===== config.mk =====
export PLATFORM = asap7
export DESIGN_NAME = calc_param_flat
export DESIGN_NICKNAME = d
export VERILOG_FILES = /design/src/rtl/calc_param_if.sv /design/src/rtl/calc_param.sv /design/src/flat_wrapper.sv
export SDC_FILE = /design/constraint.sdc
export NUM_CORES = 2
export LEC_CHECK = 0
export ABC_AREA = 1
export BUFFER_PORTS_ARGS = -buffer_cell BUFx2_ASAP7_75t_R
export CAP_MARGIN = 20
export CORE_MARGIN = 1.2
export CORE_UTILIZATION = 70
export CORNER = BC
export DETAILED_ROUTE_END_ITERATION = 12
export GPL_TIMING_DRIVEN = 0
export PLACE_DENSITY = 0.89
export SYNTH_ARGS = -nofsm -noshare
export SYNTH_HDL_FRONTEND = slang
export SYNTH_SLANG_ARGS = --single-unit

===== constraint.sdc =====
# times in ps, capacitances in fF
create_clock -name clock -period 2750 [get_ports clock]
set_input_delay 275 -clock clock [delete_from_list [all_inputs] [get_ports clock]]
set_output_delay 275 -clock clock [all_outputs]
set_load 2 [all_outputs]

===== src/rtl/calc_param_if.sv =====
// Keypad-command / display-stream bundle between the calculator core and its neighbours.
// The master side issues commands and consumes the digit stream; the slave is the core.
interface calc_param_if #(
  parameter int unsigned PW = 4
) ();
  logic          cmd_valid;
  logic [3:0]    cmd;
  logic [1:0]    status;
  logic [3:0]    data;
  logic [PW-1:0] pos;
  logic          frame_valid;
  logic          neg;

  modport master (
    output cmd_valid, cmd,
    input  status, data, pos, frame_valid, neg
  );

  modport slave (
    input  cmd_valid, cmd,
    output status, data, pos, frame_valid, neg
  );
endinterface


===== src/rtl/calc_param.sv =====
// Parametrised keypad calculator core: operand entry, add/sub/mul/div execution with range
// checking, and a one-digit-per-cycle BCD stream of the current value after every command.
module calc_param #(
  parameter int unsigned NDIG = 8,
  parameter int unsigned W    = 27,
  parameter int unsigned PW   = 4
) (
  input logic         clock,
  input logic         reset,
  calc_param_if.slave bus
);

  typedef enum logic [2:0] {StEntryA, StOpWait, StEntryB, StExec, StShow, StErr} state_e;
  typedef enum logic [2:0] {OpNone, OpAdd, OpSub, OpMul, OpDiv} op_e;

  localparam logic [W-1:0] Max = W'(10 ** NDIG - 1);

  state_e        state_q, state_d, ret_q, ret_d;
  op_e           op_q, op_d;
  logic [W-1:0]  value_q, value_d, rega_q, rega_d, regb_q, regb_d;
  logic [W-1:0]  count_q, count_d, acc_q, acc_d, aux_q, aux_d, sh_q, sh_d;
  logic [3:0]    data_q, data_d;
  logic [PW-1:0] pos_q, pos_d;
  logic          fv_q, fv_d, neg_q, neg_d, res_q, res_d, setup_q, setup_d;

  logic          accept, is_digit, is_op, digit_fits, go_err, show_go, ge;
  logic [W-1:0]  appended, show_val, mn, mx, quo_nx;
  logic [W:0]    add_sum, mul_sum, rem_sh;

  assign accept     = bus.cmd_valid && (state_q inside {StEntryA, StOpWait, StEntryB});
  assign is_digit   = bus.cmd <= 4'd9;
  assign is_op      = bus.cmd inside {[4'd10 : 4'd13]};
  assign digit_fits = value_q <= (Max - W'(bus.cmd)) / W'(10);
  assign appended   = digit_fits ? value_q * W'(10) + W'(bus.cmd) : value_q;
  assign add_sum    = {1'b0, rega_q} + {1'b0, regb_q};
  assign mul_sum    = {1'b0, acc_q} + {1'b0, aux_q};
  assign mn         = (rega_q < regb_q) ? rega_q : regb_q;
  assign mx         = (rega_q < regb_q) ? regb_q : rega_q;
  // Restoring division: acc holds the partial remainder, aux shifts dividend out / quotient in.
  assign rem_sh     = {acc_q, aux_q[W-1]};
  assign ge         = rem_sh >= {1'b0, regb_q};
  assign quo_nx     = {aux_q[W-2:0], ge};

  always_ff @(posedge clock) begin
    if (!reset) begin
      state_q <= StEntryA;
      ret_q   <= StEntryA;
      op_q    <= OpNone;
      value_q <= '0;
      rega_q  <= '0;
      regb_q  <= '0;
      count_q <= '0;
      acc_q   <= '0;
      aux_q   <= '0;
      sh_q    <= '0;
      data_q  <= '0;
      pos_q   <= '0;
      fv_q    <= 1'b0;
      neg_q   <= 1'b0;
      res_q   <= 1'b0;
      setup_q <= 1'b0;
    end else begin
      state_q <= state_d;
      ret_q   <= ret_d;
      op_q    <= op_d;
      value_q <= value_d;
      rega_q  <= rega_d;
      regb_q  <= regb_d;
      count_q <= count_d;
      acc_q   <= acc_d;
      aux_q   <= aux_d;
      sh_q    <= sh_d;
      data_q  <= data_d;
      pos_q   <= pos_d;
      fv_q    <= fv_d;
      neg_q   <= neg_d;
      res_q   <= res_d;
      setup_q <= setup_d;
    end
  end

  always_comb begin
    state_d  = state_q;
    ret_d    = ret_q;
    op_d     = op_q;
    value_d  = value_q;
    rega_d   = rega_q;
    regb_d   = regb_q;
    count_d  = count_q;
    acc_d    = acc_q;
    aux_d    = aux_q;
    sh_d     = sh_q;
    data_d   = data_q;
    pos_d    = pos_q;
    fv_d     = fv_q;
    neg_d    = neg_q;
    res_d    = res_q;
    setup_d  = setup_q;
    go_err   = 1'b0;
    show_go  = 1'b0;
    show_val = value_q;

    unique case (state_q)
      StEntryA, StOpWait, StEntryB: begin
        if (accept) begin
          show_go = 1'b1;
          ret_d   = state_q;
          if (is_digit) begin
            if (state_q == StOpWait) begin
              show_val = W'(bus.cmd);
              ret_d    = StEntryB;
            end else if (state_q == StEntryA && res_q) begin
              show_val = W'(bus.cmd);
              neg_d    = 1'b0;
              res_d    = 1'b0;
            end else begin
              show_val = appended;
            end
          end else if (is_op) begin
            if (state_q == StEntryB || (state_q == StEntryA && neg_q)) begin
              go_err = 1'b1;
            end else begin
              if (state_q == StEntryA) rega_d = value_q;
              op_d  = op_e'(3'(bus.cmd - 4'd9));
              ret_d = StOpWait;
              res_d = 1'b0;
            end
          end else if (bus.cmd == 4'd14) begin
            if (state_q == StEntryB) begin
              show_go = 1'b0;
              regb_d  = value_q;
              state_d = StExec;
              setup_d = 1'b1;
            end
          end else begin
            show_val = value_q / W'(10);
            neg_d    = 1'b0;
            res_d    = 1'b0;
          end
        end
      end
      StExec: begin
        if (setup_q) begin
          setup_d = 1'b0;
          neg_d   = 1'b0;
          unique case (op_q)
            OpAdd: begin
              if (add_sum > {1'b0, Max}) go_err = 1'b1;
              else begin
                show_go  = 1'b1;
                show_val = add_sum[W-1:0];
              end
            end
            OpSub: begin
              show_go  = 1'b1;
              neg_d    = rega_q < regb_q;
              show_val = (rega_q < regb_q) ? regb_q - rega_q : rega_q - regb_q;
            end
            OpMul: begin
              if (mn == '0) begin
                show_go  = 1'b1;
                show_val = '0;
              end else begin
                count_d = mn;
                aux_d   = mx;
                acc_d   = '0;
              end
            end
            OpDiv: begin
              if (regb_q == '0) go_err = 1'b1;
              else begin
                count_d = W'(W);
                aux_d   = rega_q;
                acc_d   = '0;
              end
            end
            default: go_err = 1'b1;
          endcase
        end else if (op_q == OpMul) begin
          if (mul_sum > {1'b0, Max}) go_err = 1'b1;
          else begin
            acc_d   = mul_sum[W-1:0];
            count_d = count_q - W'(1);
            if (count_q == W'(1)) begin
              show_go  = 1'b1;
              show_val = mul_sum[W-1:0];
            end
          end
        end else begin
          acc_d   = ge ? W'(rem_sh - {1'b0, regb_q}) : rem_sh[W-1:0];
          aux_d   = quo_nx;
          count_d = count_q - W'(1);
          if (count_q == W'(1)) begin
            show_go  = 1'b1;
            show_val = quo_nx;
          end
        end
        if (show_go) begin
          ret_d = StEntryA;
          res_d = 1'b1;
        end
      end
      StShow: begin
        if (pos_q == PW'(NDIG - 1)) begin
          state_d = ret_q;
          fv_d    = 1'b0;
        end else begin
          pos_d  = pos_q + PW'(1);
          data_d = 4'(sh_q % W'(10));
          sh_d   = sh_q / W'(10);
        end
      end
      default: ;
    endcase

    if (go_err) begin
      state_d = StErr;
      data_d  = 4'hF;
      pos_d   = '0;
      fv_d    = 1'b0;
    end else if (show_go) begin
      state_d = StShow;
      value_d = show_val;
      data_d  = 4'(show_val % W'(10));
      sh_d    = show_val / W'(10);
      pos_d   = '0;
      fv_d    = 1'b1;
    end
  end

  always_comb begin
    unique case (state_q)
      StExec, StShow: bus.status = 2'b01;
      StErr:          bus.status = 2'b00;
      default:        bus.status = 2'b10;
    endcase
  end

  assign bus.data        = data_q;
  assign bus.pos         = pos_q;
  assign bus.frame_valid = fv_q;
  assign bus.neg         = neg_q;

endmodule


===== src/flat_wrapper.sv =====
// flat-port wrapper written by rule: the top's interface ports become plain ports
module calc_param_flat 
#(
  parameter int unsigned NDIG = 8,
  parameter int unsigned W    = 27,
  parameter int unsigned PW   = 4
)
  (clock, reset, bus_cmd_valid, bus_cmd, bus_status, bus_data, bus_pos, bus_frame_valid, bus_neg);
  calc_param_if #(.PW(PW)) bus_i ();
  input logic clock;
  input logic reset;
  input wire logic [$bits(bus_i.cmd_valid)-1:0] bus_cmd_valid;
  input wire logic [$bits(bus_i.cmd)-1:0] bus_cmd;
  output wire logic [$bits(bus_i.status)-1:0] bus_status;
  output wire logic [$bits(bus_i.data)-1:0] bus_data;
  output wire logic [$bits(bus_i.pos)-1:0] bus_pos;
  output wire logic [$bits(bus_i.frame_valid)-1:0] bus_frame_valid;
  output wire logic [$bits(bus_i.neg)-1:0] bus_neg;
  assign bus_i.cmd_valid = bus_cmd_valid;
  assign bus_i.cmd = bus_cmd;
  assign bus_status = bus_i.status;
  assign bus_data = bus_i.data;
  assign bus_pos = bus_i.pos;
  assign bus_frame_valid = bus_i.frame_valid;
  assign bus_neg = bus_i.neg;
  calc_param #(.NDIG(NDIG), .W(W), .PW(PW)) u_core (.clock(clock), .reset(reset), .bus(bus_i));
endmodule

==> impl_results.md <==
* Worst Hold End: u_core.ret_q[2]$_SDFFE_PN0P_
* Via count at 48100
* Fin crit share at 68.2%
* Die height at 30.6 um
* IO Pins at 19
* Vias in the first global route at 41500
* Worst Hold Class: register to register
* Vias/cell at 8.48
* Reg-to-Reg End: u_core.sh_q[0]$_SDFF_PN0_
* Relative slew slack at 72.3%
* Setup crit end kind: register
* Later-pin clock latency in the skew report at 71 ps
* Worst path max stage delay at 36 ps
* First-pass GRT wire length at 22.7 mm
* Arrival time at the worst endpoint at 1932 ps
* CP most frequent cell: NAND2x1
* First-pass detailed-route iteration total at 4
* PostCTS Resize Cnt at 0
* Worst path required time at 2805 ps
* CTS sink cnt at 210
* DRC at 0
* Min-delay src: u_core.ret_q[2]$_SDFFE_PN0P_
* Setup TNS at 0 ps
* DIE WIDTH at 30.6 um
* ANT cells at 0
* Endpoints failing setup at 0
* Crit-path max FO at 7
* Tightest Pin Transition at 88.6 ps
* F_max at 0.533 GHz
* Period minus WS final at 1877 ps
* 1st-iter DRT viols at 1022
* Pin count of the biggest net entering global routing at 24
* Most frequent cells in the layout: INVx1, NAND2x1, NOR2x1, AO21x1, AOI21x1
* CP Class: primary input to register
* Synth area leader: DFFHQNx1
* Layout area overhead at 2.77%
* Post-synthesis cell count at 5371
* Yosys cell types at 43
* Slew Limit Fails at 0
* Status: finished, final reports clean
* Initial Utilization at 71.1%
* MaxCap Viol Count at 0
* GP Congestion at 0.725
* Mapped Nets at 5392
* Area contributors post-synth: DFFHQNx1, NAND2x1, NOR2x1
* Yosys warns at 1
* Startpoint Class: primary input
* CP max stage cell: XOR2x2
* Worst reg2reg setup slack at 956 ps
* Root Driver: BUFx8
* Clock buffer count from CTS at 15
* Core ar. at 782 sq um
* Fin util at 73.1%
* Clk slew on worst S/H paths at 14 ps
* Reg2reg path depth at 98
* CTS tree: done
* Final hold violation count at 0
* Clock skew at 9.47 ps
* Final nets at 5426
* Tot GR Track Use at 19.3%
* Port bufs at 17
* Cell area after synthesis at 556 sq um
* Antenna-violating nets left at 0
* CTS max path bufs at 3
* Mean area per synthesized cell at 0.104 sq um
* Commonest non-fill, non-tap cell in the layout: INVx1
* CTS Hold Buffers Added at 0
* Synthesis-stage register bit count at 210
* R2R Path Start: u_core.acc_q[0]$_SDFFE_PN0P_
* Layout cell share with drive strength beyond 1 at 24.8%
* Seq/Total Area, Yosys at 11.0%
* Hold Crit Depth at 2
* Gr ovfl total at 0
* Site row count at 103
* Per-cell routed wire length at 2.75 um
* Yosys top cell area share at 11.0%
* WL final at 15.6 mm
* H-tree depth at 1
* Post-DP HPWL at 12.8 mm
* # Post-CTS Setup Buffers at 0
* Die ar. at 936 sq um
* RSZ-0062 raised after global routing: no
## cells by family (layout without fill, tap and decap cells)
| logic type | count (synthesis) | in the layout | synth area share [%] |
|---|---|---|---|
| AO/OA/AOI/OAI | 1835 | 1835 | 36.1 |
| XOR/XNOR | 324 | 324 | 9.35 |
| adder cells (fa/ha/maj) | 25 | 25 | 0.773 |
| buffers and inverters | 1045 | 1087 | 10.0 |
| flip-flops | 210 | 210 | 11.0 |
| AND/OR/NAND/NOR | 1932 | 1932 | 32.7 |
## area by class of cell
class,instances,area [sq um]
clock buffers,21,5.66
repair buffers,17,1.24
well taps,258,7.52
clock inverters,4,0.977
fillers,4095,211
plain buffers,283,22.0
inverters,762,33.9
multi-input cells,4116,439
flip-flops and latches,210,61.2
## critical path, delay by kind of cell
family	cells	cell delay, ps
and+or+nand+nor	46	791
AOI/OAI and AO/OA	33	534
buffers and inverters	12	145
xor gates and xnor gates	4	128
adders and majority gates	2	31
## per-stage QoR
stage	cell area [sq um]	std cells	hold slack (ps)	setup slack, ps
floorplan	556	5371	40.5	964
global placement	565	5646	41.7	864
detailed placement	565	5646	42.2	839
CTS	572	5671	42.6	904
global route	572	5671	44.1	817
finish	572	5671	42.8	873
## flip-flops by register name, summed over array words and instances (netlist names)
register,flops
u_core.sh_q,27
u_core.acc_q,27
u_core.op_q,3
u_core.regb_q,27
u_core.count_q,27
u_core.res_q,1
u_core.ret_q,3
u_core.bus.pos,4
u_core.state_q,3
u_core.aux_q,27
u_core.setup_q,1
u_core.bus.neg,1
u_core.bus.data,4
u_core.rega_q,27
u_core.value_q,27
u_core.bus.frame_valid,1
## synth_stat cells (all sizes together)
library cell / instances
DFFHQN: 210
AOI22: 16
AO21: 531
OAI22: 31
AO221: 31
NAND2: 706
BUF: 283
AOI211: 29
OA21: 217
OR3: 6
NOR2: 665
OR2: 23
MAJ: 11
AO211: 2
XNOR2: 90
AND3: 95
AND5: 14
AO22: 11
NOR3: 38
OR4: 5
AOI221: 10
OA211: 101
INV: 762
XOR2: 234
AND2: 266
NAND3: 102
FA: 14
AO32: 51
AND4: 12
OA22: 7
OAI21: 388
AOI21: 410
## worst max path at each step
stage / from / endpoint / slack, ps / cells after the start
floorplan: bus_cmd[1] / u_core.bus.data[1]$_SDFFE_PN0P_ / 964 / 91
global placement: bus_cmd[1] / u_core.sh_q[0]$_SDFF_PN0_ / 864 / 96
detailed placement: bus_cmd[1] / u_core.sh_q[0]$_SDFF_PN0_ / 839 / 97
CTS: bus_cmd[1] / u_core.sh_q[0]$_SDFF_PN0_ / 904 / 97
global route: bus_cmd[1] / u_core.sh_q[0]$_SDFF_PN0_ / 817 / 97
finish: bus_cmd[1] / u_core.sh_q[0]$_SDFF_PN0_ / 873 / 97
## metal layers
layer | track usage, % | routed length [um] | vias up | part of all wire, %
M1 | - | - | 17700 | -
M2 | 42.1 | 4550 | 25000 | 29
M3 | 37.9 | 7080 | 4732 | 45
M4 | 9.13 | 3070 | 650 | 20
M5 | 4.97 | 710 | 102 | 4.6
M6 | 0.619 | 144 | 10 | 0.92
M7 | 0.196 | 20 | - | 0.13
Power is not shown: default switching activity piles up to over one toggle a cycle in this logic, so the estimate is an artifact.
